--- config.mk ---
export PLATFORM = asap7
export DESIGN_NAME = uint_mac_acc
export DESIGN_NICKNAME = d
export VERILOG_FILES = /design/src/rtl/uint_mac_pkg.sv /design/src/rtl/uint_sat_add.sv /design/src/rtl/uint_mac_acc.sv
export SDC_FILE = /design/constraint.sdc
export NUM_CORES = 1
export LEC_CHECK = 0
export BUFFER_PORTS_ARGS = -buffer_cell BUFx2_ASAP7_75t_R
export CORE_AREA = 0.5 0.5 9.4 9.6
export CORNER = BC
export CTS_BUF_LIST = BUFx16f_ASAP7_75t_R
export DETAILED_ROUTE_END_ITERATION = 6
export DIE_AREA = 0 0 9.9 10.1
export GPL_TIMING_DRIVEN = 1
export MAX_ROUTING_LAYER = M5
export PLACE_DENSITY = 0.83
export REMOVE_ABC_BUFFERS = 1
export SLEW_MARGIN = 25
export SYNTH_ARGS = -nofsm -noshare
export SYNTH_HDL_FRONTEND = slang
export SYNTH_SLANG_ARGS = --single-unit
--- constraint.sdc ---
# times in ps, capacitances in fF
create_clock -name clk -period 430 [get_ports clk]
set_input_delay 86 -clock clk [delete_from_list [all_inputs] [get_ports clk]]
set_output_delay 86 -clock clk [all_outputs]
set_load 2 [all_outputs]
--- src/rtl/uint_mac_pkg.sv ---
// Shared types and default sizes for the unsigned multiply-accumulate block.
package uint_mac_pkg;

    localparam int ACC_W_DEF = 24;
    localparam int LEN_W_DEF = 8;
    localparam int PROD_W    = 17;

    typedef enum logic [1:0] {
        IDLE  = 2'd0,
        ACCUM = 2'd1,
        DONE  = 2'd2
    } state_e;

endpackage

--- src/rtl/uint_sat_add.sv ---
// W-bit unsigned adder with carry-out; clamps to all-ones on carry when
// UINT_MAC_ACC_SAT_EN is defined, otherwise wraps modulo 2^W.
module uint_sat_add #(
    parameter int W = 24
) (
    input  logic [W-1:0] a_i,
    input  logic [W-1:0] b_i,
    output logic [W-1:0] sum_o,
    output logic         carry_o
);

    logic [W:0] full;

    assign full    = {1'b0, a_i} + {1'b0, b_i};
    assign carry_o = full[W];

`ifdef UINT_MAC_ACC_SAT_EN
    assign sum_o = full[W] ? {W{1'b1}} : full[W-1:0];
`else
    assign sum_o = full[W-1:0];
`endif

endmodule

--- src/rtl/uint_mac_acc.sv ---
// Length-framed accumulator of 17-bit unsigned products with sticky overflow.
// Saturating accumulation is selected with the UINT_MAC_ACC_SAT_EN macro.
module uint_mac_acc
    import uint_mac_pkg::*;
#(
    parameter int ACC_W = ACC_W_DEF,
    parameter int LEN_W = LEN_W_DEF
) (
    input  logic              clk,
    input  logic              rst,
    input  logic              start,
    input  logic [LEN_W-1:0]  len,
    input  logic [PROD_W-1:0] product_in,
    input  logic              in_valid,
    output logic              in_ready,
    output logic [ACC_W-1:0]  acc_out,
    output logic              ovf,
    output logic              out_valid,
    input  logic              out_ready
);

    state_e             state_q, state_d;
    logic [ACC_W-1:0]   acc_q, acc_d;
    logic [LEN_W-1:0]   cnt_q, cnt_d;
    logic               ovf_q, ovf_d;

    logic [ACC_W-1:0]   add_sum;
    logic               add_carry;

    uint_sat_add #(.W(ACC_W)) u_add (
        .a_i     (acc_q),
        .b_i     (ACC_W'(product_in)),
        .sum_o   (add_sum),
        .carry_o (add_carry)
    );

    always_comb begin
        state_d = state_q;
        acc_d   = acc_q;
        cnt_d   = cnt_q;
        ovf_d   = ovf_q;
        case (state_q)
            IDLE: begin
                if (start) begin
                    acc_d = '0;
                    ovf_d = 1'b0;
                    if (len == '0) begin
                        state_d = DONE;
                    end else begin
                        cnt_d   = len;
                        state_d = ACCUM;
                    end
                end
            end
            ACCUM: begin
                // in_ready is high throughout ACCUM, so in_valid alone marks a beat
                if (in_valid) begin
                    acc_d = add_sum;
                    ovf_d = ovf_q | add_carry;
                    cnt_d = cnt_q - LEN_W'(1);
                    if (cnt_q == LEN_W'(1)) begin
                        state_d = DONE;
                    end
                end
            end
            DONE: begin
                if (out_ready) begin
                    state_d = IDLE;
                end
            end
            default: state_d = IDLE;
        endcase
    end

    always_ff @(posedge clk) begin
        if (rst) begin
            state_q <= IDLE;
            acc_q   <= '0;
            cnt_q   <= '0;
            ovf_q   <= 1'b0;
        end else begin
            state_q <= state_d;
            acc_q   <= acc_d;
            cnt_q   <= cnt_d;
            ovf_q   <= ovf_d;
        end
    end

    assign in_ready  = (state_q == ACCUM);
    assign out_valid = (state_q == DONE);
    assign acc_out   = acc_q;
    assign ovf       = ovf_q;

endmodule

==> impl_metrics.tcl, run 1 <==
set metrics [dict create \
    status "complete, no violations" \
    reg2regPathDepth 8 \
    tns_ps 0 \
    seq_area_frac_synth 0.223 \
    drtIter0Drc 70 \
    die_x_um 9.90 \
    critPathMaxStageDelay_ps 50 \
    rows 33 \
    syn_area_per_cell_um2 0.116 \
    cp.arrival_ps 223 \
    cts_inserted_buffers 5 \
    criticalPathCategory "reg2out" \
    path_common_cell "INVx1" \
    hpwl_um 700 \
    n_antenna_cell 0 \
    final_cell_mix "BUFx2, AND2x2, INVx1, OA21x2, DFFHQNx1" \
    gr-total-overflow 0 \
    rsz0062_at_grt "no" \
    syn_inst 394 \
    cp_max_fo 14 \
    routedWlPerCell_um 1.84 \
    finalCriticalPeriod_ps 309 \
    postCtsSetupRepairBufs 0 \
    clock_latency_ps 32 \
    drive_gt1_frac 0.500 \
    ys_warn_count 1 \
    worstMarginPinSlew_ps 123 \
    io_buffers 56 \
    clock_sinks 35 \
    vias_per_cell 7.22 \
    grt_pass1_vias 3528 \
    clockBufferDepth 2 \
    synth-main-ff-cell "DFFHQNx1" \
    holdPathStages 1 \
    power_mw 0.488 \
    cts_root_buffer "BUFx16f" \
    ios 57 \
    syn_to_final_growth_pct 15.7 \
    slowest_stage "DFFHQNx1" \
    crit_required_ps 344 \
    cts_tree "built" \
    critical_path_buf_inv_count 3 \
    ctsResizeCount 0 \
    layout_commonest_cell "BUFx2" \
    ant_nets 0 \
    ys_ff_latch 35 \
    startpoint_type "flip-flop" \
    fillers 452 \
    hp-class "reg2reg" \
    drc 0 \
    post-route-period-util 0.719 \
    nNetsFinal 476 \
    critPathCaptureType "output pin" \
    grt_usage 0.153 \
    slew_headroom 0.616 \
    crit_chain "INVx1, NAND2x1, INVx1, BUFx2" \
    fin_skew_ps 2.50 \
    setup_viol 0 \
    crit_family "buffers and inverters" \
    grt_pass1_wl_mm 1.54 \
    drt_pass1_iterations 3 \
    routed_wl_um 942 \
    wl_m4_um 80 \
    place_congestion 0.563 \
    clk_pin_slew_worst_paths_ps 9 \
    die_height_um 10.1 \
    p_leak_nw 37.4 \
    holdBufCountCts 0 \
    die-area_um2 100 \
    async_reset_ff_frac 0 \
    floorplan.initialDensity 0.581 \
    max-cap-violations 0 \
    synth.distinct_cells 38 \
    finalHoldViolations 0 \
    slew_violations 0 \
    vias 3695 \
    syn_area_um2 45.9 \
    crit_cells 4 \
    fmax_mhz 3240 \
    htreeDepth 2 \
    power_density_nw_per_um2 9210 \
    fp.coreArea_um2 78.9 \
    grt_max_degree 23 \
    ir_drop_mv 3.11 \
    wl_m2_um 353 \
    wl_m3_um 484 \
]
[stage by stage]
step | worst slack [ps] | instance area, um2 | instances | hold slack, ps | util
detailed placement | 102 | 51.0 | 504 | 46.6 | 0.646
finish | 121 | 53.1 | 512 | 47.2 | 0.672
CTS | 123 | 53.1 | 512 | 47.3 | 0.672
global placement | 105 | 51.0 | 504 | 45.7 | 0.646
global route | 113 | 53.1 | 512 | 49.1 | 0.672
floorplan | 126 | 45.0 | 382 | 43.5 | -
[cell type report]
class | count | area [um2] | area share
Clock inverter | 2 | 0.160 | 0.00302
Tap cell | 66 | 1.92 | 0.0363
Multi-Input combinational cell | 300 | 32.6 | 0.614
Inverter | 47 | 2.19 | 0.0412
Sequential cell | 35 | 10.2 | 0.192
Timing Repair Buffer | 56 | 4.08 | 0.0769
Clock buffer | 6 | 1.92 | 0.0363
[report_power, final]
part           internal, mW  switching (mW)  total, mW
clock network         0.129          0.0627      0.192
logic                0.0745          0.0746      0.149
registers             0.137          0.0109      0.147
[sequential cells by signal, indices dropped and copies added, names as in the netlist]
signal	cells
acc_out	24
cnt_q	8
state_q	2
ovf	1
[synth_stat cells, types with 3 or more instances]
library cell | instances | area share
OR2x2 | 8 | 0.015
INVx2 | 9 | 0.011
AO22x1 | 5 | 0.014
OR3x1 | 7 | 0.013
XNOR2x1 | 3 | 0.011
MAJx2 | 7 | 0.020
OAI22x1 | 3 | 0.0095
AOI211x1 | 3 | 0.011
AND4x1 | 3 | 0.0067
NAND3x1 | 3 | 0.010
XNOR2x2 | 24 | 0.084
INVx1 | 38 | 0.036
AO221x1 | 3 | 0.0095
NOR2x1 | 19 | 0.036
OAI21x1 | 8 | 0.020
XOR2x2 | 3 | 0.010
DFFHQNx1 | 35 | 0.22
OA211x2 | 14 | 0.036
AND3x1 | 23 | 0.044
OA21x2 | 37 | 0.082
OR4x1 | 5 | 0.011
AO21x1 | 25 | 0.048
AO32x1 | 6 | 0.015
AND2x2 | 51 | 0.097
NAND2x1 | 18 | 0.034
AOI21x1 | 9 | 0.023
BUFx2 | 10 | 0.016
[worst paths after layout]
kind | start | endpoint | slack [ps]
max | state_q[0]$_SDFFE_PP0P_ | in_ready | 121
min reg2reg | acc_out[8]$_SDFFE_PP0P_ | acc_out[8]$_SDFFE_PP0P_ | 47
max reg2reg | state_q[0]$_SDFFE_PP0P_ | acc_out[13]$_SDFFE_PP0P_ | 130
min | acc_out[8]$_SDFFE_PP0P_ | acc_out[8]$_SDFFE_PP0P_ | 47
[kinds of logic (layout without fill, tap and decap cells)]
logic type / after synthesis / count (layout) / share of synthesized area
simple gates: 142 / 142 / 0.283
compound gates: 120 / 120 / 0.297
buf+inv: 59 / 111 / 0.0674
flops: 35 / 35 / 0.223
xor+xnor: 30 / 30 / 0.106
fa+ha+maj: 8 / 8 / 0.0245
[layer usage]
metal / share of wire / vias up / track usage
M1: - / 1459 / -
M2: 0.37 / 1996 / 0.263
M3: 0.51 / 203 / 0.256
M4: 0.085 / 37 / 0.0228
M5: 0.025 / 0 / 0.0245
M6: 0 / 0 / -
M7: 0 / - / -
Note: power is estimated with default switching activity, not from simulation.
==> inputs of run 2 (changes only) <==
CORE_AREA = 0.5 0.5 9.5 9.7   (was 0.5 0.5 9.4 9.6)
DIE_AREA = 0 0 10 10.2   (was 0 0 9.9 10.1)
PLACE_DENSITY = 0.82   (was 0.83)
clock period = 304 ps   (was 430 ps; I/O delays follow)
==> run 2 against run 1 <==
Flip-flop and latch count did not move. Power rose by 47%. Clock-buffer cell count rose by 1. Clock skew rose by 0.21 ps. Routed wire length fell by 1.6%. Global-route usage fell by 0.71 points. Sequential share of layout area fell by 0.20 points. Largest cell class unchanged.
==> impl_metrics.tcl, run 2 (synthesis results as in run 1) <==
set metrics [dict create \
    vias_per_cell 7.22 \
    use_m4 0.0173 \
    use_m3 0.236 \
    fp.coreArea_um2 79.4 \
    power_density_nw_per_um2 13400 \
    ios 57 \
    drc 0 \
    htreeDepth 2 \
    routedWlPerCell_um 1.80 \
    clock_sinks 35 \
    finalHoldViolations 0 \
    m2_usage 0.263 \
    hp-class "reg2reg" \
    setup_viol 0 \
    floorplan.initialDensity 0.578 \
    slowest_stage "DFFHQNx1" \
    holdPathStages 1 \
    grt_usage 0.146 \
    top_usage_layer "M2" \
    cp.arrival_ps 301 \
    hp-start "acc_out[8]$_SDFFE_PP0P_" \
    drt_pass1_iterations 4 \
    fmax_mhz 3580 \
    layout_commonest_cell "BUFx2" \
    routed_wl_um 927 \
    drtIter0Drc 61 \
    criticalPathCategory "reg2reg" \
    reg2reg_from "acc_out[0]$_SDFFE_PP0P_" \
    layout.area.seq_um2 10.2 \
    fin_skew_ps 2.71 \
    worstMarginPinSlew_ps 118 \
    clock_latency_ps 32 \
    clockBufferDepth 2 \
    cp_max_fo 4 \
    fillers 471 \
    grt_max_degree 23 \
    ant_nets 0 \
    critPathMaxStageDelay_ps 38 \
    ctsResizeCount 0 \
    crit_required_ps 326 \
    reg2regPathDepth 12 \
    stdcell_count 516 \
    cts_inserted_buffers 5 \
    die-area_um2 102 \
    cts_tree "built" \
    io_buffers 56 \
    finalCriticalPeriod_ps 280 \
    gr-total-overflow 0 \
    largest_register_ffs 24 \
    crit_chain "INVx1, AND2x2, FAx1, INVx1, MAJx2, MAJx2, AO22x1, AND3x1, OA21x2, OA21x2, AND3x1, OA21x2" \
    ir_drop_mv 6.83 \
    hold-worst-slack_ps 46.2 \
    post-route-period-util 0.919 \
    n_antenna_cell 0 \
    rows 33 \
    multi_input_area_um2 32.6 \
    critPathCaptureType "flip-flop" \
    postCtsSetupRepairBufs 0 \
    hpwl_um 693 \
    status "complete, no violations" \
    r2r_slack_ps 24 \
    p_leak_nw 38.0 \
    tns_ps 0 \
    rsz0062_at_grt "no" \
    reg2reg_to "acc_out[22]$_SDFFE_PP0P_" \
    cts_root_buffer "BUFx16f" \
    clk_pin_slew_worst_paths_ps 10 \
    grt_pass1_wl_mm 1.49 \
    holdBufCountCts 0 \
    max-cap-violations 0 \
    slew_violations 0 \
    drive_gt1_frac 0.504 \
    vias 3728 \
    hold_end "acc_out[8]$_SDFFE_PP0P_" \
    nNetsFinal 480 \
    place_congestion 0.560 \
    startpoint_type "flip-flop" \
    syn_to_final_growth_pct 16.9 \
    die_height_um 10.2 \
    final_cell_mix "BUFx2, AND2x2, INVx1, OA21x2, DFFHQNx1" \
    path_common_cell "OA21x2" \
    slew_headroom 0.633 \
    die_x_um 10 \
    grt_pass1_vias 3478 \
    dp_cells 508 \
]
## run 2: stage by stage
stage | instance area, um2 | total power [mW] | utilization | setup slack (ps)
final | 53.6 | 0.718 | 0.675 | 24.5
after floorplan | 45.0 | 0.383 | - | 19.5
after global routing | 53.6 | 0.731 | 0.675 | 17.4
after CTS | 53.6 | 0.718 | 0.675 | 26.6
after detailed placement | 51.3 | 0.425 | 0.646 | 4.26
after global placement | 51.3 | 0.422 | 0.646 | 6.41
## run 2: how the worst max path moves through the flow
stage | end | start
3_3_place_gp | acc_out[22]$_SDFFE_PP0P_ | product_in[0]
6_report | acc_out[22]$_SDFFE_PP0P_ | acc_out[0]$_SDFFE_PP0P_
2_1_floorplan | acc_out[22]$_SDFFE_PP0P_ | acc_out[0]$_SDFFE_PP0P_
4_1_cts | acc_out[22]$_SDFFE_PP0P_ | acc_out[0]$_SDFFE_PP0P_
3_5_place_dp | acc_out[22]$_SDFFE_PP0P_ | product_in[0]
5_1_grt | ovf$_SDFFE_PP0P_ | acc_out[0]$_SDFFE_PP0P_
## run 2: area by class of cell
type                       instances  area share
multi-input combinational        300       0.607
inverter                          47      0.0408
tap                               66      0.0359
sequential                        35       0.190
clock inverter                     1     0.00109
clock buffer                       7      0.0419
timing repair buffer              60      0.0827
## run 2: critical path, delay by kind of cell, from the launching register on
| family | cells | cell delay (ps) |
|---|---|---|
| compound gates | 4 | 77 |
| buf+inv | 2 | 29 |
| fa+ha+maj | 3 | 60 |
| flops | 1 | 38 |
| simple gates | 3 | 63 |
## run 2: report_power, final
part           switching [mW]  total, mW  internal, mW
Clock                  0.0861      0.296         0.210
Combinational           0.107      0.214         0.108
Sequential             0.0151      0.208         0.193
Total                   0.208      0.719         0.510
## run 2: metal layers
layer	vias to the layer above	routed length, um	part of all wire
M6	0	0	0
M7	-	0	0
M3	228	455	0.49
M2	2003	371	0.40
M1	1465	-	-
M4	32	77	0.083
M5	0	22	0.024
==> inputs of run 3 (changes only) <==
CORE_AREA = 0.5 0.5 10 10.2   (was 0.5 0.5 9.5 9.7)
DIE_AREA = 0 0 10.5 10.7   (was 0 0 10 10.2)
PLACE_DENSITY = 0.78   (was 0.82)
clock period = 243 ps   (was 304 ps; I/O delays follow)
==> run 3 against run 2 <==
The run now ends with negative setup slack unresolved. Design area rose by 9.2%. Largest cell class unchanged. Combinational power rose by 40%. Register-to-register slack got worse by 36 ps. Die area rose by 10%. Clock skew fell by 0.24 ps. First-iteration DRC count rose by 25%.
==> impl_metrics.tcl, run 3 (synthesis results as in run 1) <==
set metrics [dict create \
    status "complete, but fails checks" \
    failed_checks "negative setup slack" \
    worst_slack_ps -11.2 \
    routedWlPerCell_um 1.68 \
    reg2reg_to "acc_out[22]$_SDFFE_PP0P_" \
    vias 3901 \
    reg2regPathDepth 12 \
    clock_sinks 35 \
    max-cap-violations 0 \
    power_mw 0.887 \
    startpoint_type "flip-flop" \
    final_cell_mix "BUFx3, BUFx2, AND2x2, INVx1, OA21x2" \
    r2r_slack_ps -11 \
    fp.coreArea_um2 89.3 \
    cts_inserted_buffers 5 \
    routed_wl_um 967 \
    hp-class "in2reg" \
    critPathCaptureType "flip-flop" \
    tns_ps -75.6 \
    fillers 472 \
    htreeDepth 2 \
    holdPathStages 3 \
    crit_family "compound AO/OA/AOI/OAI gates" \
    io_buffers 56 \
    criticalPathCategory "reg2reg" \
    ios 57 \
    clockBufferDepth 2 \
    fin_skew_ps 2.47 \
    die-area_um2 112 \
    drive_gt1_frac 0.561 \
    drc 0 \
    hpwl_um 753 \
    finalHoldViolations 0 \
    p_leak_nw 43.7 \
    drt_pass1_iterations 2 \
    die_x_um 10.5 \
    setup.worst_path.start "acc_out[0]$_SDFFE_PP0P_" \
    n_antenna_cell 0 \
    reg2reg_from "acc_out[0]$_SDFFE_PP0P_" \
    power_density_nw_per_um2 15100 \
    nNetsFinal 536 \
    multi_input_area_um2 32.7 \
    layout_commonest_cell "BUFx3" \
    path_common_cell "OA21x2" \
    floorplan.initialDensity 0.514 \
    clk_pin_slew_worst_paths_ps 8 \
    syn_to_final_growth_pct 27.7 \
    grt_pass1_wl_mm 1.60 \
    rows 35 \
    grt_pass1_vias 3704 \
    crit_required_ps 265 \
    ant_nets 0 \
    die_height_um 10.7 \
    post-route-period-util 1.05 \
    crit_chain "INVx1, AND2x2, FAx1, INVx1, MAJx2, MAJx2, AO22x2, AND3x4, OA21x2, OA21x2, AOI21x1, OA21x2" \
    largest_register_ffs 24 \
    slowest_stage "DFFHQNx1" \
    post-place-ws_ps -44.1 \
    cts_tree "built" \
    rsz0062_at_grt "yes" \
    grt_max_degree 18 \
    fmax_mhz 3930 \
    setup_viol 12 \
    cp_max_fo 3 \
    layout.area.seq_um2 10.2 \
    cts_root_buffer "BUFx16f" \
    finalCriticalPeriod_ps 254 \
    postLayoutCellArea_um2 58.6 \
    clock_latency_ps 32 \
    critical_path_buf_inv_count 2 \
    drtIter0Drc 76 \
    ir_drop_mv 5.19 \
    worstMarginPinSlew_ps 91.0 \
    grt_usage 0.142 \
    slew_violations 0 \
    placed_cell_area_um2 55.4 \
    cp-endpoint "acc_out[22]$_SDFFE_PP0P_" \
    slew_headroom 0.716 \
    gr-total-overflow 0 \
    cp.arrival_ps 276 \
    crit_cells 12 \
    vias_per_cell 6.77 \
    place_congestion 0.574 \
    hold-worst-slack_ps 36.0 \
    critPathMaxStageDelay_ps 39 \
]
==> run 3: changes by cell type in the layout (fill, tap and decap cells not counted) <==
cell / before / now
AND3x1: 23 / 22
AND3x4: 0 / 1
AO22x1: 5 / 4
AO22x2: 0 / 1
BUFx16f: 7 / 6
BUFx3: 4 / 59
BUFx6f: 0 / 1
INVx1: 38 / 39
==> run 3: tightest hold or removal path, cell delays in order <==
cell and delay, ps:
BUFx2 11, OAI21x1 6, AND4x1 12
==> run 3: per-stage QoR <==
step,std cells,util
3_5_place_dp,557,0.621
4_1_cts,572,0.652
2_1_floorplan,382,-
6_report,576,0.656
3_3_place_gp,557,0.621
5_1_grt,576,0.656
==> run 3: worst min-delay path by stage <==
stage                                  from                      end
floorplan                               rst         ovf$_SDFFE_PP0P_
detailed placement  acc_out[8]$_SDFFE_PP0P_  acc_out[8]$_SDFFE_PP0P_
CTS                               out_ready  state_q[1]$_SDFFE_PP0P_
finish                            out_ready  state_q[1]$_SDFFE_PP0P_
global route                      out_ready  state_q[1]$_SDFFE_PP0P_
global placement    acc_out[8]$_SDFFE_PP0P_  acc_out[8]$_SDFFE_PP0P_
==> run 3: where the power goes <==
| group | switching [mW] | internal (mW) | leakage, nW |
|---|---|---|---|
| clock | 0.103 | 0.226 | 2.01 |
| combinational | 0.140 | 0.158 | 36.0 |
| sequential | 0.0172 | 0.242 | 5.74 |
==> run 3: timing repair <==
item,in CTS,in global routing
setup endpoints to repair,12,14
pin swaps,21,9
hold buffers,0,0
setup buffers,8,4
gates resized for setup,3,0
==> run 3: final cells by class <==
cell class | instances | area share
inverter | 47 | 0.0374
multi-input combinational | 300 | 0.559
tap | 70 | 0.0349
sequential | 35 | 0.174
clock buffer | 6 | 0.0329
clock inverter | 2 | 0.00174
timing repair buffer | 116 | 0.160
==> run 3: metal layers <==
layer	vias to the layer above	track usage	wire length (um)
M1	1577	-	-
M2	2094	0.251	390
M3	201	0.232	483
M4	29	0.0217	74
M5	0	0.0214	19
M6	0	-	0
M7	-	-	0
